[config.mk]
export PLATFORM = asap7
export DESIGN_NAME = rift2_wb_arbiter
export DESIGN_NICKNAME = d
export VERILOG_FILES = /design/src/rtl/rift2_wb_arbiter.sv
export SDC_FILE = /design/constraint.sdc
export NUM_CORES = 1
export LEC_CHECK = 0
export BUFFER_PORTS_ARGS = -buffer_cell BUFx2_ASAP7_75t_R
export CAP_MARGIN = 5
export CORE_AREA = 1 1 10 10.2
export CORNER = TC
export DETAILED_ROUTE_END_ITERATION = 10
export DIE_AREA = 0 0 11 11.2
export PLACE_DENSITY = 0.78
export SETUP_SLACK_MARGIN = 2.0
export SYNTH_ARGS = -nofsm -noshare
export SYNTH_HDL_FRONTEND = slang
export SYNTH_SLANG_ARGS = --single-unit
[constraint.sdc]
# times in ps, capacitances in fF
create_clock -name wb_clk_i -period 551 [get_ports wb_clk_i]
set_clock_uncertainty 15 [all_clocks]
set_input_delay 82.65 -clock wb_clk_i [delete_from_list [all_inputs] [get_ports wb_clk_i]]
set_output_delay 82.65 -clock wb_clk_i [all_outputs]
set_load 5 [all_outputs]
[src/rtl/rift2_wb_arbiter.sv]
// rift2_wb_arbiter: two-master round-robin Wishbone classic arbiter, bus locked for the whole cyc tenure.
// Define RIFT2_WB_ARB_TIMEOUT_EN to add the stall watchdog (err pulse, sticky timeout_o).
module rift2_wb_arbiter #(
  parameter int AW          = 32,
  parameter int DW          = 32,
  parameter int TIMEOUT_CYC = 255
) (
  input  logic            wb_clk_i,
  input  logic            rst_n,
  input  logic            m0_cyc_i,
  input  logic            m0_stb_i,
  input  logic            m0_we_i,
  input  logic [DW/8-1:0] m0_sel_i,
  input  logic [AW-1:0]   m0_adr_i,
  input  logic [DW-1:0]   m0_dat_i,
  output logic            m0_ack_o,
  output logic            m0_err_o,
  output logic [DW-1:0]   m0_dat_o,
  input  logic            m1_cyc_i,
  input  logic            m1_stb_i,
  input  logic            m1_we_i,
  input  logic [DW/8-1:0] m1_sel_i,
  input  logic [AW-1:0]   m1_adr_i,
  input  logic [DW-1:0]   m1_dat_i,
  output logic            m1_ack_o,
  output logic            m1_err_o,
  output logic [DW-1:0]   m1_dat_o,
  output logic            s_cyc_o,
  output logic            s_stb_o,
  output logic            s_we_o,
  output logic [DW/8-1:0] s_sel_o,
  output logic [AW-1:0]   s_adr_o,
  output logic [DW-1:0]   s_dat_o,
  input  logic            s_ack_i,
  input  logic [DW-1:0]   s_dat_i,
  output logic [1:0]      grant_o,
  output logic            timeout_o
);
  typedef enum logic [1:0] {IDLE, OWN0, OWN1} state_t;
  state_t     r_state;
  logic [1:0] r_grant;
  logic       r_ptr;
  logic [1:0] w_req;
  logic       w_pick0, w_ack, w_err, w_rel;
  if (TIMEOUT_CYC < 1) begin : g_bad_timeout
    $error("TIMEOUT_CYC must be at least 1");
  end
  assign s_cyc_o  = r_grant[0] ? m0_cyc_i : r_grant[1] ? m1_cyc_i : 1'b0;
  assign s_stb_o  = r_grant[0] ? m0_stb_i : r_grant[1] ? m1_stb_i : 1'b0;
  assign s_we_o   = r_grant[0] ? m0_we_i  : r_grant[1] ? m1_we_i  : 1'b0;
  assign s_sel_o  = r_grant[0] ? m0_sel_i : r_grant[1] ? m1_sel_i : '0;
  assign s_adr_o  = r_grant[0] ? m0_adr_i : r_grant[1] ? m1_adr_i : '0;
  assign s_dat_o  = r_grant[0] ? m0_dat_i : r_grant[1] ? m1_dat_i : '0;
  // an ack without a strobe is not a beat and is dropped
  assign w_ack    = s_ack_i & s_stb_o & ~w_err;
  assign m0_ack_o = r_grant[0] & w_ack;
  assign m1_ack_o = r_grant[1] & w_ack;
  assign m0_err_o = r_grant[0] & w_err;
  assign m1_err_o = r_grant[1] & w_err;
  assign m0_dat_o = r_grant[0] ? s_dat_i : '0;
  assign m1_dat_o = r_grant[1] ? s_dat_i : '0;
  assign grant_o  = r_grant;
  assign w_rel    = ~s_cyc_o | w_err;
  assign w_pick0  = w_req[0] & (~w_req[1] | ~r_ptr);
`ifdef RIFT2_WB_ARB_TIMEOUT_EN
  localparam int CW = $clog2(TIMEOUT_CYC + 1);
  logic [CW-1:0] r_cnt;
  logic [1:0]    r_blk;
  logic          r_timeout;
  assign w_err     = (r_state != IDLE) && (r_cnt == CW'(TIMEOUT_CYC));
  // a master cut off by the watchdog must drop cyc before it may compete again
  assign w_req     = {m1_cyc_i, m0_cyc_i} & ~r_blk;
  assign timeout_o = r_timeout;
  always_ff @(posedge wb_clk_i or negedge rst_n)
    if (!rst_n) begin
      r_cnt     <= '0;
      r_blk     <= '0;
      r_timeout <= 1'b0;
    end else begin
      r_cnt     <= (r_state == IDLE || w_rel || (s_ack_i && s_stb_o)) ? '0 : s_stb_o ? r_cnt + 1'b1 : r_cnt;
      r_blk     <= (r_blk | (w_err ? r_grant : 2'b00)) & {m1_cyc_i, m0_cyc_i};
      r_timeout <= r_timeout | w_err;
    end
`else
  assign w_err     = 1'b0;
  assign w_req     = {m1_cyc_i, m0_cyc_i};
  assign timeout_o = 1'b0;
`endif
  // r_ptr = 1 favours m1; it points away from the master that released last
  always_ff @(posedge wb_clk_i or negedge rst_n)
    if (!rst_n) begin
      r_state <= IDLE;
      r_grant <= 2'b00;
      r_ptr   <= 1'b0;
    end else if (r_state == IDLE) begin
      r_state <= w_pick0 ? OWN0 : w_req[1] ? OWN1 : IDLE;
      r_grant <= w_pick0 ? 2'b01 : w_req[1] ? 2'b10 : 2'b00;
    end else if (w_rel) begin
      r_state <= IDLE;
      r_grant <= 2'b00;
      r_ptr   <= (r_state == OWN0);
    end
endmodule

=== Word level (Yosys, flattened, before mapping) ===
Index checks and enable logic that the tools add are counted.
W data, S select, Z words.

* Equal/unequal tests: 2
* Mux-type cells: 18
* Bitwise operators: 9
* Reduce and logical (&&, ||, !) cells: 2

{| class="wikitable"
|+ Operators with widths
! cell !! count
|-
| $mux W32 || 6
|-
| $mux W2 || 4
|-
| $mux W4 || 2
|-
| $mux W1 || 6
|-
| $and A1 B1 Y1 || 4
|-
| $not A1 Y1 || 4
|-
| $eq A2 B1 Y1 const B || 1
|-
| $logic_not A2 Y1 || 1
|-
| $ne A2 B1 Y1 const B || 1
|-
| $reduce_and A2 Y1 || 1
|-
| $or A1 B1 Y1 || 1
|}

* Flip-flop bits (word level): 3
* Bits of input ports: 177
* Output and inout port bits: 142
* Logic and storage cells: 33

=== Logic depth before layout (Yosys ltp) ===
Gate-level depths: netlist of the first run.

* Depth after elaboration: 5
* Gate-level depth with buffers: 5
* Mapped depth without buffers: 3

=== Worst setup path before layout of the first run ===
No wires, ideal clock.

* Kind: reg-to-output
* From: register r_grant[1] (netlist: grant_o[1])
* To: output m1_dat_o[18]
* Data arrival time: 181.0 ps
* Data required time: 453.4 ps
* Path slack: 272.3 ps
* Stages on the path, launching flop included: 5
* Path buffers: 2
* Cell sequence: DFFASRHQNx1 -> INVx2 -> BUFx2 -> BUFx3 -> AND2x2

* Longest elaborated chain between the ends: 1

{| class="wikitable"
|+ Ends and longest elaborated chain
! item !! line !! RTL
|-
| start, declared || 41 || <nowiki>logic [1:0] r_grant;</nowiki>
|-
| start signal, assigned || 97 || <nowiki>r_grant <= w_pick0 ? 2'b01 : w_req[1] ? 2'b10 : 2'b00;</nowiki>
|-
| $mux W32 || 61 || <nowiki>assign m1_dat_o = r_grant[1] ? s_dat_i : '0;</nowiki>
|-
| end, declared || 27 || <nowiki>output logic [DW-1:0] m1_dat_o,</nowiki>
|}

Every way passes these cells.

=== Worst setup path after layout of the first run ===
* From: register r_grant[1] (netlist: grant_o[1])
* To: output s_sel_o[2]

* Longest elaborated chain between the ends: 2

{| class="wikitable"
|+ Ends and longest elaborated chain
! item !! line !! RTL
|-
| $mux W4 (2 in series) || 51 || <nowiki>assign s_sel_o = r_grant[0] ? m0_sel_i : r_grant[1] ? m1_sel_i : '0;</nowiki>
|-
| end, declared || 31 || <nowiki>output logic [DW/8-1:0] s_sel_o,</nowiki>
|}

Every way passes these cells.

==> results.md, run 1 <==
* Crit path largest cell delay at 70 ps
* Avg Cell Area, Syn at 0.112 um^2
* Filler cell count at 421
* Top cells by count, synth: AND2x2, AO22x1, AO22x2
* DRC at 0
* Worst Hold Class: primary input to asynchronous set/reset pin
* Post-Syn Area at 20.6 um^2
* Fin nets at 659
* Final core occ at 54.3%
* Max frequency at 2390 MHz
* Worst-path clk slew at 10 ps
* Global placer's final weighted congestion at 0.603
* Maximum VDD drop at 1.85 mV
* Cells along the critical path: INVx2 -> AND2x4 -> AO22x1 -> BUFx2
* Global Route M4 Usage at 6.75%
* Worst-Margin Slew at 181 ps
* Root buf cell: BUFx2
* Sequential fraction of the synthesis area at 5.52%
* Max Cap Viol at 0
* Drt first pass iters at 3
* Row cnt at 33
* Post-cts resize count at 0
* Routing usage on M3 at 19.2%
* Crit-path slowest cell: DFFASRHQNx1
* Synth top area cells: AO22x1, AND2x2, AO22x2
* Maximum net fanout on the critical path at 68
* Cts bufs inserted at 3
* Synthesized netlist cell count at 184
* Largest net degree at the start of global routing at 109
* Power Dens Cells at 8810 nW/um^2
* Relative slew slack at 43.3%
* Yosys reg bits at 3
* Global routing's busiest layer: M2
* ANT cells at 0
* Post-Route WL at 1200 um
* Detailed placement HPWL at 1050 um
* Die span in y at 11.2 um
* CTS max path bufs at 2
* Layout area overhead at 110%
* Final worst-path cycle share at 75.8%
* Wire per inst at 2.20 um
* Post-synth cell types at 19
* CTS tree: done
* Buf+Inv Stages, Crit Path at 2
* Share of layout cells above drive strength 1 at 85.2%
* Crit Path Class: flop to output port
* Synth top area share at 31.2%
* Port-buffer cells at 315
* Die width at 11 um
* Initial Util at 25.8%
* Post-synth top area cell: AO22x1
* RSZ-0062 raised after global routing: false
* Top-count cell post-synth: AND2x2
* Core area at 79.9 um^2
* Max Slew Vio Count at 0
* Setup-failing EPs final at 0
* CP Capture Type: output port
* Vias per cell at 6.07
* Setup tns final at 0 ps
* Worst endpoint required time at 453 ps
* Fraction of registers with async set/reset at 100%
* Routed via count at 3321
* CP delay by family, top: buffers and inverters
* Top_reg_cell synth: DFFASRHQNx1
* CP arrival at 320 ps
* Startpoint types: flop
* LEAKAGE at 0.0384 uW
* Ports at 319
* Post-CTS Hold Fix Bufs at 0
* H-tree levels at 1
* Die ar. at 123 um^2
* Global-route usage over all layers at 10.7%
* Sink Count at 3
* Final hold vios at 0
* Total global routing overflow at 0
* Fin crit period at 418 ps
* Synth warnings at 1
* M2 Usage GRT at 20.6%
* Global-route wire length before repair at 1700 um
* Status: finished clean
* Initial detailed-routing violation count at 71
* Vias in the first global route at 3349
* Post-CTS Setup Bufs at 0
* ANT nets after route at 0
* Clk Latency, worst-skew pair at 34 ps
registers in the layout, indices dropped and copies added (netlist names):
| name | count |
|---|---|
| grant_o | 2 |
| r_ptr | 1 |
final cells by class:
class                      instances  area (um^2)  share of cell area (%)
timing repair buffer             315         23.0                    53.0
multi-input combinational        150         16.6                    38.3
tap                               66         1.92                    4.44
sequential                         3         1.14                    2.62
clock buffer                       4        0.292                   0.672
tie                                6        0.262                   0.605
inverter                           3        0.190                   0.437
per-stage QoR:
step	total power (uW)	setup slack (ps)	hold WS, ps	instance area (um^2)	cells
floorplan	282	272	46.5	20.8	188
global placement	371	177	49.6	43.1	543
detailed placement	373	170	54.9	43.1	543
CTS	384	132	23.7	43.4	547
global route	394	119	22.9	43.4	547
finish	382	133	24.2	43.4	547
worst paths after layout:
| path | endpoint | cells after the start | from | slack [ps] |
|---|---|---|---|---|
| hold reg to reg | grant_o[1] | 1 | grant_o[1] | 53 |
| setup reg to reg | grant_o[0] | 2 | grant_o[0] | 291 |
| max in group asynchronous | r_ptr | 1 | rst_n | 483 |
| hold / removal | grant_o[1] | 1 | rst_n | 24 |
| min in group wb_clk_i | grant_o[1] | 1 | grant_o[1] | 53 |
| setup / recovery | s_sel_o[2] | 4 | grant_o[1] | 133 |
worst register-to-register path, stage by stage, from the launching register on:
cell and delay (ps):
DFFASRHQNx1 90, INVx4 81, OA21x2 56
power breakdown:
part / total [uW] / switching (uW) / internal, uW
clock network: 10.5 / 3.31 / 7.22
logic: 358 / 218 / 140
registers: 13.6 / 3.86 / 9.75
cells by family after synthesis:
family	Yosys count	synth area share, %
compound gates	79	50.1
simple gates	71	30.4
buf+inv	29	13.5
flops	3	5.52
other cells	2	0.425
cell usage in the layout, fill, tap and decap left out:
master,instances
BUFx2,319
AND2x2,65
AO22x1,49
AO22x2,20
AO21x1,5
AND3x1,4
OA21x2,3
TIELOx1,3
DFFASRHQNx1,3
TIEHIx1,3
AOI21x1,2
INVx2,1
INVx4,1
AND2x4,1
INVx1,1
NOR2x1,1
per-layer routing:
metal  share of wire, %  up-vias  routed length (um)
M7                    0        -                   0
M6                    0        0                   0
M5                   13        0                 156
M4                   17      179                 202
M3                   39      379                 471
M2                   31     1503                 370
M1                    -     1260                   -
Power figures use the tool's default switching activity.
==> run 2: changes to the inputs <==
--- a/config.mk
+++ b/config.mk
@@ -5,13 +5,13 @@
 export SDC_FILE = /design/constraint.sdc
 export NUM_CORES = 1
 export LEC_CHECK = 0
+export ABC_AREA = 1
 export BUFFER_PORTS_ARGS = -buffer_cell BUFx2_ASAP7_75t_R
 export CAP_MARGIN = 5
-export CORE_AREA = 1 1 10 10.2
+export CORE_UTILIZATION = 27
 export CORNER = TC
 export DETAILED_ROUTE_END_ITERATION = 10
-export DIE_AREA = 0 0 11 11.2
-export PLACE_DENSITY = 0.78
+export PLACE_DENSITY = 0.81
 export SETUP_SLACK_MARGIN = 2.0
 export SYNTH_ARGS = -nofsm -noshare
 export SYNTH_HDL_FRONTEND = slang
==> constraint.sdc (replaced) <==
# times in ps, capacitances in fF
create_clock -name wb_clk_i -period 350 [get_ports wb_clk_i]
set_clock_uncertainty 15 [all_clocks]
set_input_delay 52.5 -clock wb_clk_i [delete_from_list [all_inputs] [get_ports wb_clk_i]]
set_output_delay 52.5 -clock wb_clk_i [all_outputs]
set_load 5 [all_outputs]
==> run 2 against run 1 <==
  * Register-to-register slack worse by 170 ps
  * Routed wire length decreased by 2.6%
  * Critical endpoint is now m0_ack_o
  * Critical path type unchanged
  * Cell count is 7.5% higher
  * Critical path depth grew 1
  * Power grew 110%
  * Core utilization up 3.4 points
  * Via count grew 4.7%
  * Clock power up 57%
==> results.md, run 2 <==
* Fin nets at 700
* Layout area overhead at 108%
* Vias in the first global route at 3524
* Initial Util at 27.8%
* Initial detailed-routing violation count at 77
* Die width at 11.1 um
* Wire per inst at 1.99 um
* Worst endpoint required time at 283 ps
* Crit Path Class: flop to output port
* Yosys reg bits at 3
* Maximum net fanout on the critical path at 72
* Final core occ at 57.7%
* Max Slew Vio Count at 0
* Capturing point of the worst reg2reg path: grant_o[1]
* Maximum VDD drop at 5.17 mV
* Most frequent cells in the layout: BUFx2, NOR2x1, AO22x2, INVx1, AO22x1
* Main combinational cell family by area after synthesis: compound AO/OA/AOI/OAI gates
* Die ar. at 124 um^2
* R2r setup slk at 125 ps
* Port-buffer cells at 315
* Design Power at 804 uW
* Global-route wire length before repair at 1720 um
* Total global routing overflow at 0
* WL M4 at 194 um
* Fin cells at 588
* Fraction of registers with async set/reset at 100%
* Post-Syn Area at 22.5 um^2
* Register-to-Register Path Depth at 4
* Adder-Cell Fraction of Synth Area at 0%
* Max FFs per register at 2
* Root buf cell: BUFx2
* Simple-gate portion of the synthesized area at 28.6%
* Synthesized netlist cell count at 217
* Share of layout cells above drive strength 1 at 74.9%
* Max frequency at 2870 MHz
* Status: finished clean
* Max Cap Viol at 0
* Synth warnings at 1
* Core area at 80.8 um^2
* Sequential fraction of the synthesis area at 5.06%
* Worst Hold Class: primary input to asynchronous set/reset pin
* Final worst-path cycle share at 99.7%
* Startpoint types: flop
* Fin crit period at 349 ps
* Global placer's final weighted congestion at 0.584
* Power Dens Cells at 17200 nW/um^2
* CTS tree: done
* Vias per cell at 5.91
* Placed cell count at 583
* Critical Path Sink: m0_ack_o
* Setup tns final at 0 ps
* Final Cell Area at 46.6 um^2
* Top cells by count, synth: NOR2x1, AO22x2, INVx1
* M2 WL at 340 um
* ANT cells at 0
* Relative slew slack at 60.7%
* Synth top area cells: AO22x2, NOR2x1, INVx1
* Commonest non-fill, non-tap cell in the layout: BUFx2
* Sink Count at 3
* CTS max path bufs at 2
* Cts bufs inserted at 3
* RSZ-0062 raised after global routing: false
* Largest net degree at the start of global routing at 73
* Global-route usage over all layers at 10.8%
* Die span in y at 11.1 um
* H-tree levels at 1
* Post-Place Cell Area at 46.1 um^2
* Compound-Gate Fraction of Synth Area at 48.9%
* Area share of xor/xnor cells in the synthesized design at 0%
* Routed length on M3 at 459 um
* Drt first pass iters at 4
* Setup-failing EPs final at 0
* CP arrival at 282 ps
* Final hold vios at 0
* DRC at 0
* Worst-path clk slew at 9 ps
* Row cnt at 33
* Start point of the critical path: grant_o[0]
* Routed via count at 3478
* Top-count cell post-synth: NOR2x1
* Ports at 319
* LEAKAGE at 0.0388 uW
* Filler cell count at 457
* Avg Cell Area, Syn at 0.104 um^2
* Synth top area share at 38.9%
* Post-synth top area cell: AO22x2
* Post-CTS Setup Bufs at 0
* ANT nets after route at 0
* Detailed placement HPWL at 1050 um
* Worst-Margin Slew at 126 ps
* Post-Route WL at 1170 um
* Post-synth cell types at 21
* Top_reg_cell synth: DFFASRHQNx1
* CP Capture Type: output port
* Worst r2r src: grant_o[1]
* Clk Latency, worst-skew pair at 34 ps
==> run 2: worst max-delay path, cell delays in order (launching register included) <==
cell and delay (ps):
DFFASRHQNx1 67, INVx3 15, BUFx10 29, NAND2x2 42, AOI211x1 25, BUFx3 31
==> run 2: cell type report <==
class	instances	area [um^2]	share of cell area [%]
inverters	38	1.71	3.66
multi-input cells	149	17.5	37.5
clock buffers	4	0.292	0.625
flip-flops and latches	3	1.14	2.44
tie cells	6	0.262	0.563
repair buffers	322	23.8	51.1
well taps	66	1.92	4.13
==> run 2: logic make-up after synthesis <==
group | after synthesis
AOI/OAI and AO/OA | 77
buffers and inverters | 63
DFF | 3
other | 2
and+or+nand+nor | 72
==> run 2: stage by stage <==
step | setup WS (ps) | hold WS [ps]
after detailed placement | 59.1 | 31.2
final | 0.983 | 10.4
after global placement | 61.3 | 31.1
after global routing | 4.12 | 8.00
after CTS | 21.5 | 9.37
after floorplan | 97.5 | 16.3
==> run 2: how the worst min path moves through the flow <==
| stage | startpoint | end | slack [ps] | depth (start not counted) |
|---|---|---|---|---|
| CTS | rst_n | r_ptr | 9 | 2 |
| global route | rst_n | r_ptr | 8 | 2 |
| detailed placement | rst_n | r_ptr | 31 | 1 |
| floorplan | rst_n | grant_o[0] | 16 | 0 |
| finish | rst_n | r_ptr | 10 | 2 |
| global placement | rst_n | r_ptr | 31 | 1 |
==> run 2: repair_timing <==
action,in CTS,in global routing
endpoints found under the setup margin,0,3
resized for setup,0,5
hold buffers,1,0
hold endpoints to repair,3,0
==> run 2: power by group <==
part	internal [uW]	switching, uW
combinational	283	482
clock	11.4	5.12
sequential	17.1	6.31
==> run 2: per-layer routing <==
metal	up-vias	share of wire, %	track usage (%)
M1	1341	-	-
M4	202	17	6.01
M5	2	15	8.14
M6	0	0	0
M3	394	39	19.2
M2	1539	29	20.4
M7	-	0	0
==> run 3: changes to the inputs <==
--- a/config.mk
+++ b/config.mk
@@ -11,7 +11,7 @@
 export CORE_UTILIZATION = 27
 export CORNER = TC
 export DETAILED_ROUTE_END_ITERATION = 10
-export PLACE_DENSITY = 0.81
+export PLACE_DENSITY = 0.77
 export SETUP_SLACK_MARGIN = 2.0
 export SYNTH_ARGS = -nofsm -noshare
 export SYNTH_HDL_FRONTEND = slang
==> run 3 against run 2 <==
  * Clock power is essentially flat
  * Count of clock-buffer cells in the layout is the same
  * Sequential share of layout area is essentially flat
  * Critical path type unchanged
  * Sequential cell count is the same
  * Fmax grew 5.7%
  * Power is essentially flat
  * Non-clock buffer count is the same
  * First-iteration DRC count grew 25%
  * Sequential power shrank 3%
  * Die area is the same
==> results.md, run 3 (synthesized netlist as in run 2, its figures left out) <==
* Filler cell count at 465
* Final hold vios at 0
* Maximum VDD drop at 3.47 mV
* Share of layout cells above drive strength 1 at 74.9%
* Wire per inst at 2.05 um
* Post-Route WL at 1210 um
* Port-buffer cells at 315
* Global-route wire length before repair at 1760 um
* Worst-Margin Slew at 133 ps
* Cts bufs inserted at 3
* Design Power at 804 uW
* Final worst-path cycle share at 94.3%
* Routed via count at 3496
* Start point of the critical path: grant_o[0]
* Fin cells at 588
* Fin nets at 700
* Final Cell Area at 46.6 um^2
* LEAKAGE at 0.0388 uW
* Crit Path Class: flop to output port
* Startpoint types: flop
* Crit path largest cell delay at 67 ps
* Setup-failing EPs final at 0
* RSZ-0062 raised after global routing: false
* Power Dens Cells at 17300 nW/um^2
* Sink Count at 3
* H-tree levels at 1
* Crit-path slowest cell: DFFASRHQNx1
* Die width at 11.1 um
* Max frequency at 3030 MHz
* Clk Latency, worst-skew pair at 34 ps
* Status: finished clean
* Sequential Area at 1.14 um^2
* Setup tns final at 0 ps
* Max Cap Viol at 0
* Layout area overhead at 107%
* Cells along the critical path: INVx3 -> BUFx6f -> NAND2x2 -> BUFx3 -> NAND2x1 -> BUFx2
* Initial Util at 27.8%
* Root buf cell: BUFx2
* Largest net degree at the start of global routing at 73
* CP arrival at 263 ps
* CTS max path bufs at 2
* Core area at 80.8 um^2
* Global-route usage over all layers at 11.1%
* Row cnt at 33
* Dpl ws at 21.1 ps
* Relative slew slack at 58.5%
* Commonest non-fill, non-tap cell in the layout: BUFx2
* Final worst slack at 19.9 ps
* Vias in the first global route at 3594
* Maximum net fanout on the critical path at 72
* Die span in y at 11.1 um
* ANT cells at 0
* CTS tree: done
* Placed cell count at 582
* Max Slew Vio Count at 0
* Drt first pass iters at 3
* Initial detailed-routing violation count at 96
* Capturing point of the worst reg2reg path: grant_o[1]
* CP Capture Type: output port
* Vias per cell at 5.95
* Max FFs per register at 2
* Area of the multi-input gates at 17.5 um^2
* Worst-path clk slew at 10 ps
* Global placer's final weighted congestion at 0.587
* Die ar. at 124 um^2
* R2r setup slk at 101 ps
* Worst endpoint required time at 283 ps
* Post-Place Cell Area at 46.0 um^2
* Ports at 319
* Detailed placement HPWL at 1080 um
* Register-to-Register Path Depth at 4
* Total global routing overflow at 0
* DRC at 0
* Fin crit period at 330 ps
* Most frequent cells in the layout: BUFx2, NOR2x1, AO22x2, INVx1, AO22x1
* Worst r2r src: grant_o[1]
* ANT nets after route at 0
* Worst Hold Class: primary input to asynchronous set/reset pin
[run 3: changes by cell type in the layout (fill, tap and decap cells not counted)]
cell and change:
BUFx3 -4, BUFx6f +4, BUFx10 -2, BUFx2 +2
[run 3: area by class of cell]
type / count / area share (%)
inverter: 38 / 3.66
timing repair buffer: 322 / 51.1
clock buffer: 4 / 0.626
sequential: 3 / 2.44
multi-input combinational: 149 / 37.5
tie: 6 / 0.563
tap: 66 / 4.13
[run 3: report_power, final]
| part | internal, uW | leakage, uW | total (uW) | switching, uW |
|---|---|---|---|---|
| Clock | 11.4 | 0.000273 | 16.5 | 5.08 |
| Combinational | 280 | 0.0380 | 765 | 485 |
| Sequential | 17.1 | 0.000517 | 22.7 | 5.64 |
[run 3: worst max-delay path, delay by kind of cell, from the launching register on]
kind / cells / cell delay, ps
buf+inv: 4 / 105
flops: 1 / 67
simple gates: 2 / 42
[run 3: through the flow]
| stage | utilization, % | hold WS [ps] |
|---|---|---|
| 5_1_grt | 57.6 | 9.35 |
| 3_3_place_gp | 56.9 | 31.0 |
| 6_report | 57.6 | 10.1 |
| 3_5_place_dp | 56.9 | 31.5 |
| 2_1_floorplan | - | 16.3 |
| 4_1_cts | 57.4 | 10.2 |
[run 3: timing repair]
item | in CTS | in global routing
hold buffers | 1 | 0
pin swaps | 0 | 1
resized for setup | 3 | 2
setup buffers | 0 | 1
hold endpoints to repair | 3 | 0
setup endpoints to repair | 4 | 3
[run 3: worst max path at each step]
stage	depth (start not counted)	end
4_1_cts	5	m0_ack_o
3_3_place_gp	5	m1_ack_o
3_5_place_dp	5	m0_ack_o
6_report	6	s_stb_o
2_1_floorplan	5	s_cyc_o
5_1_grt	5	s_adr_o[30]
[run 3: per-layer routing]
metal	up-vias	wire (um)	global-route usage, %
M7	-	0	0
M1	1341	-	-
M6	0	0	0
M5	0	191	8.92
M2	1561	328	19.8
M3	388	468	18.6
M4	206	219	8.07
